**src/rtl/ahb3lite_to_apb_bridge_if.sv**
```systemverilog
// Signal bundle between the AHB3-Lite interconnect, the bridge and the APB4 peripheral cluster.
// The slave modport is the bridge's view; the master modport is the surrounding system's view.
interface ahb3lite_to_apb_bridge_if #(
  parameter int unsigned HADDR_SIZE = 32,
  parameter int unsigned HDATA_SIZE = 32,
  parameter int unsigned PADDR_SIZE = 8,
  parameter int unsigned PDATA_SIZE = 32
);
  // AHB3-Lite slave side
  logic                    HSEL;
  logic [HADDR_SIZE-1:0]   HADDR;
  logic [HDATA_SIZE-1:0]   HWDATA;
  logic [HDATA_SIZE-1:0]   HRDATA;
  logic                    HWRITE;
  logic [2:0]              HSIZE;
  logic [2:0]              HBURST;
  logic [3:0]              HPROT;
  logic [1:0]              HTRANS;
  logic                    HMASTLOCK;
  logic                    HREADY;
  logic                    HREADYOUT;
  logic                    HRESP;

  // APB4 master side
  logic                    PSEL;
  logic                    PENABLE;
  logic [2:0]              PPROT;
  logic                    PWRITE;
  logic [PDATA_SIZE/8-1:0] PSTRB;
  logic [PADDR_SIZE-1:0]   PADDR;
  logic [PDATA_SIZE-1:0]   PWDATA;
  logic [PDATA_SIZE-1:0]   PRDATA;
  logic                    PREADY;
  logic                    PSLVERR;

  modport slave (
    input  HSEL, HADDR, HWDATA, HWRITE, HSIZE, HBURST, HPROT, HTRANS, HMASTLOCK, HREADY,
    output HRDATA, HREADYOUT, HRESP,
    output PSEL, PENABLE, PPROT, PWRITE, PSTRB, PADDR, PWDATA,
    input  PRDATA, PREADY, PSLVERR
  );

  modport master (
    output HSEL, HADDR, HWDATA, HWRITE, HSIZE, HBURST, HPROT, HTRANS, HMASTLOCK, HREADY,
    input  HRDATA, HREADYOUT, HRESP,
    input  PSEL, PENABLE, PPROT, PWRITE, PSTRB, PADDR, PWDATA,
    output PRDATA, PREADY, PSLVERR
  );
endinterface

```
**src/rtl/ahb3lite_to_apb_bridge.sv**
```systemverilog
// AHB3-Lite slave to APB4 master bridge, single clock domain.
// Each accepted AHB transfer becomes exactly one APB SETUP/ACCESS transfer.
module ahb3lite_to_apb_bridge #(
  parameter int unsigned HADDR_SIZE = 32,
  parameter int unsigned HDATA_SIZE = 32,
  parameter int unsigned PADDR_SIZE = 8,
  parameter int unsigned PDATA_SIZE = 32
) (
  input  logic                    HCLK,
  input  logic                    HRESET,
  ahb3lite_to_apb_bridge_if.slave bus
);

  localparam int unsigned STRB_W   = PDATA_SIZE / 8;
  localparam int unsigned LSB_W    = $clog2(STRB_W);
  localparam logic [2:0]  MAX_SIZE = 3'($clog2(HDATA_SIZE / 8));

  if (PDATA_SIZE != HDATA_SIZE) begin : g_width_check
    $error("ahb3lite_to_apb_bridge: PDATA_SIZE must equal HDATA_SIZE");
  end

  typedef enum logic [2:0] {
    ST_IDLE,
    ST_WDATA,
    ST_SETUP,
    ST_ACCESS,
    ST_ERR1,
    ST_ERR2
  } state_e;

  state_e                  state_q, state_d;
  logic                    hreadyout_q, hreadyout_d;
  logic                    hresp_q, hresp_d;
  logic                    psel_q, psel_d;
  logic                    penable_q, penable_d;
  logic                    pwrite_q;
  logic [2:0]              pprot_q;
  logic [STRB_W-1:0]       pstrb_q;
  logic [PADDR_SIZE-1:0]   paddr_q;
  logic [PDATA_SIZE-1:0]   pwdata_q;
  logic [HDATA_SIZE-1:0]   hrdata_q;

  logic                    accept_c;
  logic                    size_err_c;
  logic                    load_c;
  int unsigned             nbytes_c;
  logic [STRB_W-1:0]       mask_c;
  logic [LSB_W-1:0]        off_c;
  logic [STRB_W-1:0]       strb_c;

  assign accept_c   = bus.HSEL & bus.HREADY & bus.HTRANS[1];
  assign size_err_c = bus.HSIZE > MAX_SIZE;

  // Byte-lane strobe: 2**HSIZE ones placed at the size-aligned byte offset
  always_comb begin
    nbytes_c = 32'd1 << bus.HSIZE;
    mask_c   = '0;
    off_c    = '0;
    strb_c   = '0;
    if (!size_err_c) begin
      mask_c = {STRB_W{1'b1}} >> (STRB_W - nbytes_c);
      off_c  = bus.HADDR[LSB_W-1:0] & ~LSB_W'(nbytes_c - 32'd1);
      if (bus.HWRITE) begin
        strb_c = STRB_W'(mask_c << off_c);
      end
    end
  end

  // Next-state logic; AHB/APB control outputs are decoded from the next state
  always_comb begin
    state_d = state_q;
    load_c  = 1'b0;
    case (state_q)
      ST_IDLE, ST_ERR2: begin
        state_d = ST_IDLE;
        if (accept_c) begin
          load_c = 1'b1;
          if (size_err_c) begin
            state_d = ST_ERR1;
          end else if (bus.HWRITE) begin
            state_d = ST_WDATA;
          end else begin
            state_d = ST_SETUP;
          end
        end
      end
      ST_WDATA:  state_d = ST_SETUP;
      ST_SETUP:  state_d = ST_ACCESS;
      ST_ACCESS: begin
        if (bus.PREADY) begin
          state_d = bus.PSLVERR ? ST_ERR1 : ST_IDLE;
        end
      end
      ST_ERR1:   state_d = ST_ERR2;
      default:   state_d = ST_IDLE;
    endcase

    hreadyout_d = (state_d == ST_IDLE)  || (state_d == ST_ERR2);
    hresp_d     = (state_d == ST_ERR1)  || (state_d == ST_ERR2);
    psel_d      = (state_d == ST_SETUP) || (state_d == ST_ACCESS);
    penable_d   = (state_d == ST_ACCESS);
  end

  always_ff @(posedge HCLK) begin
    if (HRESET) begin
      state_q     <= ST_IDLE;
      hreadyout_q <= 1'b1;
      hresp_q     <= 1'b0;
      psel_q      <= 1'b0;
      penable_q   <= 1'b0;
    end else begin
      state_q     <= state_d;
      hreadyout_q <= hreadyout_d;
      hresp_q     <= hresp_d;
      psel_q      <= psel_d;
      penable_q   <= penable_d;
    end
  end

  // APB request fields are only reloaded at accept, so they hold through SETUP/ACCESS
  always_ff @(posedge HCLK) begin
    if (HRESET) begin
      paddr_q  <= '0;
      pwrite_q <= 1'b0;
      pprot_q  <= '0;
      pstrb_q  <= '0;
      pwdata_q <= '0;
      hrdata_q <= '0;
    end else begin
      if (load_c) begin
        paddr_q  <= bus.HADDR[PADDR_SIZE-1:0];
        pwrite_q <= bus.HWRITE;
        pprot_q  <= {~bus.HPROT[0], 1'b1, bus.HPROT[1]};
        pstrb_q  <= strb_c;
      end
      if (state_q == ST_WDATA) begin
        pwdata_q <= PDATA_SIZE'(bus.HWDATA);
      end
      if ((state_q == ST_ACCESS) && bus.PREADY && !bus.PSLVERR && !pwrite_q) begin
        hrdata_q <= HDATA_SIZE'(bus.PRDATA);
      end
    end
  end

  assign bus.HREADYOUT = hreadyout_q;
  assign bus.HRESP     = hresp_q;
  assign bus.HRDATA    = hrdata_q;
  assign bus.PSEL      = psel_q;
  assign bus.PENABLE   = penable_q;
  assign bus.PADDR     = paddr_q;
  assign bus.PWRITE    = pwrite_q;
  assign bus.PPROT     = pprot_q;
  assign bus.PSTRB     = pstrb_q;
  assign bus.PWDATA    = pwdata_q;

  // Burst type, lock, cacheability and upper address bits have no APB counterpart
  logic unused_c;
  assign unused_c = ^{bus.HBURST, bus.HMASTLOCK, bus.HPROT[3:2], bus.HADDR[HADDR_SIZE-1:PADDR_SIZE]};

endmodule

```
**src/flat_wrapper.sv**
```systemverilog
// flat-port wrapper written by rule: the top's interface ports become plain ports
module ahb3lite_to_apb_bridge_flat 
#(
  parameter int unsigned HADDR_SIZE = 32,
  parameter int unsigned HDATA_SIZE = 32,
  parameter int unsigned PADDR_SIZE = 8,
  parameter int unsigned PDATA_SIZE = 32
)
  (HCLK, HRESET, bus_HSEL, bus_HADDR, bus_HWDATA, bus_HWRITE, bus_HSIZE, bus_HBURST, bus_HPROT, bus_HTRANS, bus_HMASTLOCK, bus_HREADY, bus_HRDATA, bus_HREADYOUT, bus_HRESP, bus_PSEL, bus_PENABLE, bus_PPROT, bus_PWRITE, bus_PSTRB, bus_PADDR, bus_PWDATA, bus_PRDATA, bus_PREADY, bus_PSLVERR);
  ahb3lite_to_apb_bridge_if #(.HADDR_SIZE(HADDR_SIZE), .HDATA_SIZE(HDATA_SIZE), .PADDR_SIZE(PADDR_SIZE), .PDATA_SIZE(PDATA_SIZE)) bus_i ();
  input  logic HCLK;
  input  logic HRESET;
  input wire logic [$bits(bus_i.HSEL)-1:0] bus_HSEL;
  input wire logic [$bits(bus_i.HADDR)-1:0] bus_HADDR;
  input wire logic [$bits(bus_i.HWDATA)-1:0] bus_HWDATA;
  input wire logic [$bits(bus_i.HWRITE)-1:0] bus_HWRITE;
  input wire logic [$bits(bus_i.HSIZE)-1:0] bus_HSIZE;
  input wire logic [$bits(bus_i.HBURST)-1:0] bus_HBURST;
  input wire logic [$bits(bus_i.HPROT)-1:0] bus_HPROT;
  input wire logic [$bits(bus_i.HTRANS)-1:0] bus_HTRANS;
  input wire logic [$bits(bus_i.HMASTLOCK)-1:0] bus_HMASTLOCK;
  input wire logic [$bits(bus_i.HREADY)-1:0] bus_HREADY;
  output wire logic [$bits(bus_i.HRDATA)-1:0] bus_HRDATA;
  output wire logic [$bits(bus_i.HREADYOUT)-1:0] bus_HREADYOUT;
  output wire logic [$bits(bus_i.HRESP)-1:0] bus_HRESP;
  output wire logic [$bits(bus_i.PSEL)-1:0] bus_PSEL;
  output wire logic [$bits(bus_i.PENABLE)-1:0] bus_PENABLE;
  output wire logic [$bits(bus_i.PPROT)-1:0] bus_PPROT;
  output wire logic [$bits(bus_i.PWRITE)-1:0] bus_PWRITE;
  output wire logic [$bits(bus_i.PSTRB)-1:0] bus_PSTRB;
  output wire logic [$bits(bus_i.PADDR)-1:0] bus_PADDR;
  output wire logic [$bits(bus_i.PWDATA)-1:0] bus_PWDATA;
  input wire logic [$bits(bus_i.PRDATA)-1:0] bus_PRDATA;
  input wire logic [$bits(bus_i.PREADY)-1:0] bus_PREADY;
  input wire logic [$bits(bus_i.PSLVERR)-1:0] bus_PSLVERR;
  assign bus_i.HSEL = bus_HSEL;
  assign bus_i.HADDR = bus_HADDR;
  assign bus_i.HWDATA = bus_HWDATA;
  assign bus_i.HWRITE = bus_HWRITE;
  assign bus_i.HSIZE = bus_HSIZE;
  assign bus_i.HBURST = bus_HBURST;
  assign bus_i.HPROT = bus_HPROT;
  assign bus_i.HTRANS = bus_HTRANS;
  assign bus_i.HMASTLOCK = bus_HMASTLOCK;
  assign bus_i.HREADY = bus_HREADY;
  assign bus_HRDATA = bus_i.HRDATA;
  assign bus_HREADYOUT = bus_i.HREADYOUT;
  assign bus_HRESP = bus_i.HRESP;
  assign bus_PSEL = bus_i.PSEL;
  assign bus_PENABLE = bus_i.PENABLE;
  assign bus_PPROT = bus_i.PPROT;
  assign bus_PWRITE = bus_i.PWRITE;
  assign bus_PSTRB = bus_i.PSTRB;
  assign bus_PADDR = bus_i.PADDR;
  assign bus_PWDATA = bus_i.PWDATA;
  assign bus_i.PRDATA = bus_PRDATA;
  assign bus_i.PREADY = bus_PREADY;
  assign bus_i.PSLVERR = bus_PSLVERR;
  ahb3lite_to_apb_bridge #(.HADDR_SIZE(HADDR_SIZE), .HDATA_SIZE(HDATA_SIZE), .PADDR_SIZE(PADDR_SIZE), .PDATA_SIZE(PDATA_SIZE)) u_core (.HCLK(HCLK), .HRESET(HRESET), .bus(bus_i));
endmodule
```
**config.mk**
```make
export PLATFORM = ihp-sg13g2
export DESIGN_NAME = ahb3lite_to_apb_bridge_flat
export DESIGN_NICKNAME = d
export VERILOG_FILES = /design/src/rtl/ahb3lite_to_apb_bridge_if.sv /design/src/rtl/ahb3lite_to_apb_bridge.sv /design/src/flat_wrapper.sv
export SDC_FILE = /design/constraint.sdc
export NUM_CORES = 1
export LEC_CHECK = 0
export BUFFER_PORTS_ARGS = -buffer_cell sg13g2_buf_2
export CAP_MARGIN = 40
export CORE_MARGIN = 20
export CORE_UTILIZATION = 25
export CTS_CLUSTER_SIZE = 4
export DETAILED_ROUTE_END_ITERATION = 8
export GPL_ROUTABILITY_DRIVEN = 0
export MAX_ROUTING_LAYER = Metal4
export PLACE_DENSITY_LB_ADDON = 0.1
export SLEW_MARGIN = 20
export SYNTH_ARGS = -nofsm -noshare
export SYNTH_HDL_FRONTEND = slang
export SYNTH_SLANG_ARGS = --single-unit
```
**constraint.sdc**
```tcl
create_clock -name HCLK -period 3.55 [get_ports HCLK]
set_clock_uncertainty 0.2 [all_clocks]
set_input_delay 0.1775 -clock HCLK [delete_from_list [all_inputs] [get_ports HCLK]]
set_output_delay 0.1775 -clock HCLK [all_outputs]
set_load 0.02 [all_outputs]
```
==> impl_metrics.ini, run 1 <==
[floorplanning]
ios = 200
fp-row-count = 44
start_util_pct = 25.8
core-area_um2 = 28300
die_h_um = 211
taps = 0
dieArea_um2 = 44500
fp.dieW_um = 211

[route]
vias_per_cell = 4.71
vias = 3601
wl_per_cell_um = 23.8
routed_wl_um = 18200
ant_nets = 0
drt_iter0_markers = 98
drc = 0
dr.pass1.iters = 4

[final_layout]
n_antenna_cell = 0
fin_util_pct = 40.2
nNetsFinal = 871
area_growth_pct = 55.9
layout-drive-gt1-share_pct = 34.7

[hold_path]
hold_path_end = u_core.bus.PPROT[1]
hp-class = reg -> reg
hold_depth = 2
worstHoldStart = u_core.bus.PPROT[1]

[timing]
fin_ws_ns = 1.70
post-route-period-util_pct = 52.1
relSlewSlack_pct = 89.5
finalCriticalPeriod_ns = 1.85
drv_fanout = 1
max_freq_mhz = 541
tightest_slew_ns = 0.262
setup_tns_ns = 0
drv_slew = 0
setup_violations = 0
finalHoldViolCount = 0
rsz0062_at_grt = false

[pwr]
power_density_nw_per_um2 = 224
ir_worst_vdd_v = 0.00177
p_leak_nw = 1140

[cts]
clk_pin_slew_ns = 0.03
cts_tree = done
cts_sinks = 85
cts_made_buffers = 17
cts_resized = 0
insertion_delay_ns = 0.30
clock-root-buffer = buf_8
htreeDepth = 4
cts_max_path_buffers = 2

[worst_setup_path]
path_class = reg -> reg
r2r_end = u_core.bus.PADDR[7]
r2r_cells = 6
crit_required_ns = 3.53
crit_start = u_core.state_q[0]
r2r_slack_ns = 1.70
cp-end-kind = flip-flop
worst_setup_path_start_kind = flip-flop
r2r_start = u_core.state_q[0]
critPathMaxFanout = 8
cp.arrival_ns = 1.83

[global_route]
grtUsageTotal_pct = 7.75
overflow = 0
grt_max_degree = 17
grt_pass1_vias = 4119
grt_pass1_wl_um = 27700
antenna_found_initial = 0

[placed_design]
io_buffers = 168
pre_cts_ws_ns = 1.76
hpwl_um = 14200

[status]
violations = fanout limit
run_status = finished, violations left

[logic_synthesis]
yosys.area.top_type = dfrbpq_1
syn_inst = 395
yosysWarnings = 1
synth_ff_type = dfrbpq_1
synth_top_area_share_pct = 57.0
syn_area_um2 = 7300
synth_common_cells = nand2_1, dfrbpq_1, a21oi_1, a21oi_2, nand2_2
yosysUniqueCellTypes = 27
syn_avg_cell_area_um2 = 18.5
synth.area.top_cells = dfrbpq_1, nand2_1, a21oi_2
yosysMostFrequentCell = nand2_1
synth_seq_area_share_pct = 57.0
synth-seq-cells = 85

[job]
drv_cap = 0
-- placed cells by master, fill, tap and decap left out --
cell type,n
nor2_1,8
xnor2_1,1
nand3_1,2
nor3_1,1
or2_1,1
buf_16,16
nand4_1,3
buf_1,34
nand3b_1,5
nand2_1,112
a22oi_1,1
tiehi,85
dfrbpq_1,85
dlygate4sd3_1,84
and4_1,2
nand2_2,39
a21oi_2,39
a21o_1,1
nor2b_2,2
buf_2,168
nor2b_1,3
a21oi_1,42
buf_8,1
o21ai_1,7
inv_1,14
and2_1,3
nand2b_1,5
-- repair_timing --
item | 4_1_cts | 5_1_grt
setup buffers | 0 | 0
setup endpoints to repair | 0 | 0
hold buffers | 84 | 0
endpoints found under the hold margin | 83 | 0
-- flip-flops by register name (all words and copies together), names as in the netlist --
register,flops
u_core.bus.PPROT,3
u_core.bus.PADDR,8
u_core.state_q,2
u_core.bus.PWDATA,32
u_core.bus.PENABLE,1
u_core.bus.PWRITE,1
u_core.bus.HREADYOUT,1
u_core.bus.HRDATA,32
u_core.bus.HRESP,1
u_core.bus.PSTRB,4
-- cells by family (layout without fill, tap and decap cells) --
kind of cell	Yosys count	after routing	share of synthesized area [%]
AOI/OAI and AO/OA	90	90	14.2
buffers and inverters	32	317	6.81
DFF	85	85	57.0
xor gates and xnor gates	1	1	0.199
and+or+nand+nor	186	186	21.7
other	1	85	0.0994
-- per-stage QoR --
stage,instance area [um^2],hold slack [ns],power [mW],instances
2_1_floorplan,7910,0.0767,1.44,479
3_3_place_gp,9200,0.0840,1.50,652
3_5_place_dp,9200,0.0910,1.50,652
4_1_cts,11400,0.0999,2.58,764
5_1_grt,11400,0.113,2.64,764
6_report,11400,0.0949,2.55,764
-- worst max-delay path by stage --
stage	depth (start not counted)	slack, ns	to
final	6	1.70	u_core.bus.PADDR[7]
after CTS	6	1.70	u_core.bus.PADDR[7]
after global placement	7	1.79	u_core.bus.PSTRB[0]
after floorplan	6	2.33	u_core.bus.HRDATA[10]
after global routing	7	1.57	u_core.bus.PSTRB[0]
after detailed placement	7	1.76	u_core.bus.PSTRB[0]
-- critical path, cell delays in order (launching register included) --
cell           delay [ns]
dfrbpq_1             0.27
xnor2_1              0.14
and4_1               0.23
nand2_2              0.06
dlygate4sd3_1        0.39
a21oi_2              0.06
dlygate4sd3_1        0.37
-- area by class of cell --
type                    count  area [um^2]
flip-flops and latches     85         4160
fillers                  1777        17000
clock buffers              17          749
multi-input cells         277         2630
repair buffers            286         3140
inverters                   3         16.3
tie cells                  85          617
clock inverters            11         59.9
-- power breakdown --
| group | internal (mW) | total, mW | switching, mW |
|---|---|---|---|
| clock network | 0.683 | 1.00 | 0.320 |
| registers | 1.33 | 1.34 | 0.0101 |
| logic | 0.109 | 0.205 | 0.0965 |
-- layer usage --
layer | part of all wire, % | GRT usage, % | wire (um)
Metal2 | 52 | 13.0 | 9380
Metal3 | 48 | 9.73 | 8660
Metal4 | 0.82 | 0 | 149
Metal5 | 0 | - | 0
Power figures use the tool's default switching activity.
==> inputs of run 2 (changes only) <==
clock period = 1.66 ns   (was 3.55 ns; I/O delays follow)
==> impl_metrics.ini, run 2 (same netlist as run 1, synthesis figures left out) <==
[pwr]
intPower_mw = 4.55
power_frac_comb_pct = 8.4
p_total_mw = 5.47
p_seq_share_pct = 52.4
power_density_nw_per_um2 = 472
p_leak_nw = 1130
p_sw_share_pct = 16.8
power_frac_clock_pct = 39.3
ir_worst_vdd_v = 0.00877
switching_power_uw = 920

[floorplanning]
start_util_pct = 25.8
fp-row-count = 44
dieArea_um2 = 44500
ios = 200
fp.dieW_um = 211
core-area_um2 = 28300
taps = 0
die_h_um = 211

[status]
violations = fanout limit
run_status = finished, violations left

[cts]
cts_tree = done
insertion_delay_ns = 0.29
cts_max_path_buffers = 2
clock-root-buffer = buf_8
cts_sinks = 85
htreeDepth = 4
clk_pin_slew_ns = 0.03
cts_made_buffers = 17

[worst_setup_path]
r2r_end = u_core.bus.PWDATA[24]
slowest_delay_ns = 0.38
cp.arrival_ns = 1.56
path_depth = 7
worst_setup_path_start_kind = flip-flop
critPathMaxFanout = 8
r2r_start = u_core.state_q[0]
crit_required_ns = 1.65
cp-end-kind = flip-flop
r2r_slack_ns = 0.08
path_delay_family = buffers and inverters
cp_cell_sequence = nor2b_1 > nand2b_1 > buf_4 > buf_1 > nand2_1 > a21oi_1 > dlygate4sd3_1
path_class = reg -> reg
slowest_stage = dlygate4sd3_1
r2r_cells = 7
crit_buf_inv = 3

[route]
drt_iter0_markers = 106
vias_per_cell = 4.70
routed_wl_um = 18600
vias = 3649
drc = 0
ant_nets = 0
wl_per_cell_um = 24.0
dr.pass1.iters = 4

[placed_design]
pre_cts_ws_ns = 0.158
io_buffers = 168
hpwl_um = 14200

[hold_path]
worstHoldStart = bus_HREADY
hold_path_end = u_core.bus.PWRITE
hold_depth = 5
hp-class = in -> reg

[timing]
finalHoldViolCount = 0
tightest_slew_ns = 0.284
rsz0062_at_grt = false
max_freq_mhz = 635
drv_slew = 0
finalCriticalPeriod_ns = 1.58
fin_ws_ns = 0.0848
post-route-period-util_pct = 94.9
relSlewSlack_pct = 88.7
setup_tns_ns = 0
drv_fanout = 1
setup_violations = 0

[global_route]
metal4_usage_pct = 0
top_usage_layer = Metal2
grt_pass1_wl_um = 27700
grtUsageTotal_pct = 7.78
grt_util_metal2_pct = 13.2
overflow = 0
grt_pass1_vias = 3983
grt_max_degree = 17
antenna_found_initial = 0
metal3_usage_pct = 9.64

[final_layout]
most-common-layout-cells = buf_2, nand2_1, dlygate4sd3_1
nNetsFinal = 884
final_common_cell = buf_2
n_antenna_cell = 0
layout-drive-gt1-share_pct = 35.6
area_growth_pct = 58.9

[job]
drv_cap = 0
## run 2: changes by cell type in the layout (fill, tap and decap cells not counted)
cell / previous run / this run
buf_8: 1 / 5
buf_1: 34 / 33
buf_2: 168 / 172
and4_1: 2 / 1
buf_4: 0 / 3
dlygate4sd3_1: 84 / 87
and4_2: 0 / 1
## run 2: worst max-delay path by stage
stage                      start               endpoint  slack, ns
2_1_floorplan  u_core.state_q[1]  u_core.bus.HRDATA[10]       0.44
3_3_place_gp   u_core.state_q[1]  u_core.bus.HRDATA[13]       0.20
3_5_place_dp   u_core.state_q[1]  u_core.bus.HRDATA[14]       0.16
4_1_cts             bus_HSIZE[1]      u_core.state_q[0]       0.04
5_1_grt        u_core.state_q[0]  u_core.bus.PWDATA[24]      0.002
6_report       u_core.state_q[0]  u_core.bus.PWDATA[24]       0.08
## run 2: repair_timing
item	in CTS	in global routing
setup endpoints to repair	0	3
endpoints found under the hold margin	85	0
gates resized for setup	0	1
hold buffers	88	0
setup buffers	0	0
## run 2: layout make-up
| type | instances | area (um^2) |
|---|---|---|
| Multi-Input combinational cell | 277 | 2630 |
| Tie cell | 85 | 617 |
| Clock buffer | 17 | 749 |
| Sequential cell | 85 | 4160 |
| Fill cell | 1728 | 16700 |
| Timing Repair Buffer | 299 | 3360 |
| Clock inverter | 11 | 59.9 |
| Inverter | 3 | 16.3 |
## run 2: power groups by stage
stage | Clock (mW) | Combinational, mW | Sequential [mW]
2_1_floorplan | 0 | 0.151 | 2.92
3_3_place_gp | 0 | 0.335 | 2.89
4_1_cts | 2.23 | 0.463 | 2.87
6_report | 2.15 | 0.459 | 2.87
3_5_place_dp | 0 | 0.336 | 2.89
5_1_grt | 2.31 | 0.500 | 2.87
## run 2: worst register-to-register path, stage delays in order, from the launching register on
cell           delay (ns)
dfrbpq_1             0.26
nor2b_1              0.16
nand2b_1             0.07
buf_4                0.10
buf_1                0.15
nand2_1              0.07
a21oi_1              0.06
dlygate4sd3_1        0.38
## run 2: layer usage
layer,up-vias,wire (um)
Metal1,2026,-
Metal5,-,0
Metal3,20,8810
Metal2,1603,9770
Metal4,0,63
## run 2: through the flow
stage	utilization, %	std cells	hold slack [ns]	instance area [um^2]
after CTS	41.0	778	0.00914	11600
after detailed placement	33.0	662	0.0532	9370
after global routing	40.9	777	0.0269	11600
after floorplan	-	479	-0.0178	7910
after global placement	33.0	662	0.0516	9370
final	40.9	777	0.0239	11600
==> inputs of run 3 (changes only) <==
PLACE_DENSITY = 0.52   (was unset)
PLACE_DENSITY_LB_ADDON = unset   (was 0.1)
==> impl_metrics.ini, run 3 (same netlist as run 1, synthesis figures left out) <==
[placed_design]
placed_area_um2 = 9290
io_buffers = 168
hpwl_um = 14400

[pwr]
p_sw_share_pct = 16.7
switching_power_uw = 912
intPower_mw = 4.55
p_seq_share_pct = 52.5
p_total_mw = 5.46
power_frac_clock_pct = 39.2
power_density_nw_per_um2 = 474
power_frac_comb_pct = 8.3
p_leak_nw = 1130
ir_worst_vdd_v = 0.00353

[hold_path]
hp-class = in -> reg
hold_depth = 5
hold_path_end = u_core.bus.PADDR[7]
worstHoldStart = bus_HREADY

[cts]
cts_sinks = 85
clk_pin_slew_ns = 0.03
cts_made_buffers = 17
htreeDepth = 4
clock-root-buffer = buf_8
cts_tree = done
insertion_delay_ns = 0.30
cts_max_path_buffers = 2

[floorplanning]
core-area_um2 = 28300
fp-row-count = 44
dieArea_um2 = 44500
fp.dieW_um = 211
taps = 0
start_util_pct = 25.8
die_h_um = 211
ios = 200

[global_route]
grtUsageTotal_pct = 8.03
grt_max_degree = 17
grt_pass1_vias = 4130
grt_pass1_wl_um = 28800
overflow = 0
antenna_found_initial = 0

[final_layout]
fin_util_pct = 40.7
postLayoutCellArea_um2 = 11500
layout-drive-gt1-share_pct = 35.1
area_growth_pct = 58.0
most-common-layout-cells = buf_2, nand2_1, dlygate4sd3_1
n_antenna_cell = 0
final_common_cell = buf_2
nNetsFinal = 884

[route]
dr.pass1.iters = 4
routed_wl_um = 18900
vias = 3677
vias_per_cell = 4.73
wl_metal3_um = 9070
top_layer = Metal4
metal4WireLength_um = 91
wl_metal2_um = 9730
ant_nets = 0
wl_per_cell_um = 24.3
drc = 0
drt_iter0_markers = 96

[timing]
finalHoldViolCount = 0
max_freq_mhz = 634
tightest_slew_ns = 0.258
post-route-period-util_pct = 95.0
finalCriticalPeriod_ns = 1.58
setup_violations = 0
drv_fanout = 1
setup_tns_ns = 0
drv_slew = 0
relSlewSlack_pct = 89.7

[worst_setup_path]
r2r_start = u_core.state_q[0]
r2r_end = u_core.state_q[0]
crit_buf_inv = 1
path_depth = 5
r2r_slack_ns = 0.08
r2r_cells = 5
crit_required_ns = 1.63
cp_cell_sequence = xnor2_1 > and4_2 > nand3_1 > dlygate4sd3_1 > a21oi_1
slowest_stage = dlygate4sd3_1
slowest_delay_ns = 0.40
path_delay_family = buffers and inverters
path_class = reg -> reg
worst_setup_path_start_kind = flip-flop
cp.arrival_ns = 1.55
cp-end-kind = flip-flop
critPathMaxFanout = 8

[status]
run_status = finished, violations left
violations = fanout limit

[job]
drv_cap = 0
-- run 3: layer usage --
metal | track usage, % | up-vias
Metal3 | 10.1 | 19
Metal2 | 13.4 | 1627
Metal1 | - | 2031
Metal5 | - | -
Metal4 | 0 | 0
-- run 3: worst register-to-register path: cells and delay by family (launching register included) --
family	cells	stage delay (ns)
buffers and inverters	1	0.40
and+or+nand+nor	2	0.39
DFF	1	0.26
xor gates and xnor gates	1	0.14
AOI/OAI and AO/OA	1	0.07
-- run 3: timing repair --
item                                    4_1_cts  5_1_grt
setup buffers                                 0        0
endpoints found under the setup margin        0        2
hold buffers                                 88        0
endpoints found under the hold margin        85        0
gates resized for setup                       0        2
-- run 3: worst max path at each step --
stage                      start               endpoint  slack [ns]
2_1_floorplan  u_core.state_q[1]  u_core.bus.HRDATA[10]        0.44
3_3_place_gp   u_core.state_q[1]  u_core.bus.HRDATA[10]        0.19
3_5_place_dp   u_core.state_q[1]   u_core.bus.HRDATA[6]        0.15
4_1_cts             bus_HSIZE[1]      u_core.state_q[0]        0.02
5_1_grt        u_core.state_q[0]      u_core.state_q[0]     -0.0005
6_report       u_core.state_q[0]      u_core.state_q[0]        0.08
-- run 3: power groups by stage --
stage,clock [mW],sequential (mW),combinational (mW)
floorplan,0,2.92,0.151
global placement,0,2.89,0.322
detailed placement,0,2.89,0.326
CTS,2.20,2.87,0.453
global route,2.28,2.87,0.496
finish,2.14,2.87,0.455
-- run 3: cell type report --
cell class                      instances  area [um^2]
Clock buffer                           17          749
Clock inverter                         11         59.9
Fill cell                            1766        16800
Inverter                                3         16.3
Multi-Input combinational cell        277         2630
Sequential cell                        85         4160
Tie cell                               85          617
Timing Repair Buffer                  299         3290
-- run 3: stage by stage --
step | setup slack [ns] | std cells | hold slack [ns]
after floorplan | 0.439 | 479 | -0.0178
after global routing | -0.000451 | 777 | 0.0508
final | 0.0835 | 777 | 0.0438
after CTS | 0.0224 | 777 | 0.0181
after detailed placement | 0.155 | 661 | 0.0538
after global placement | 0.186 | 661 | 0.0511
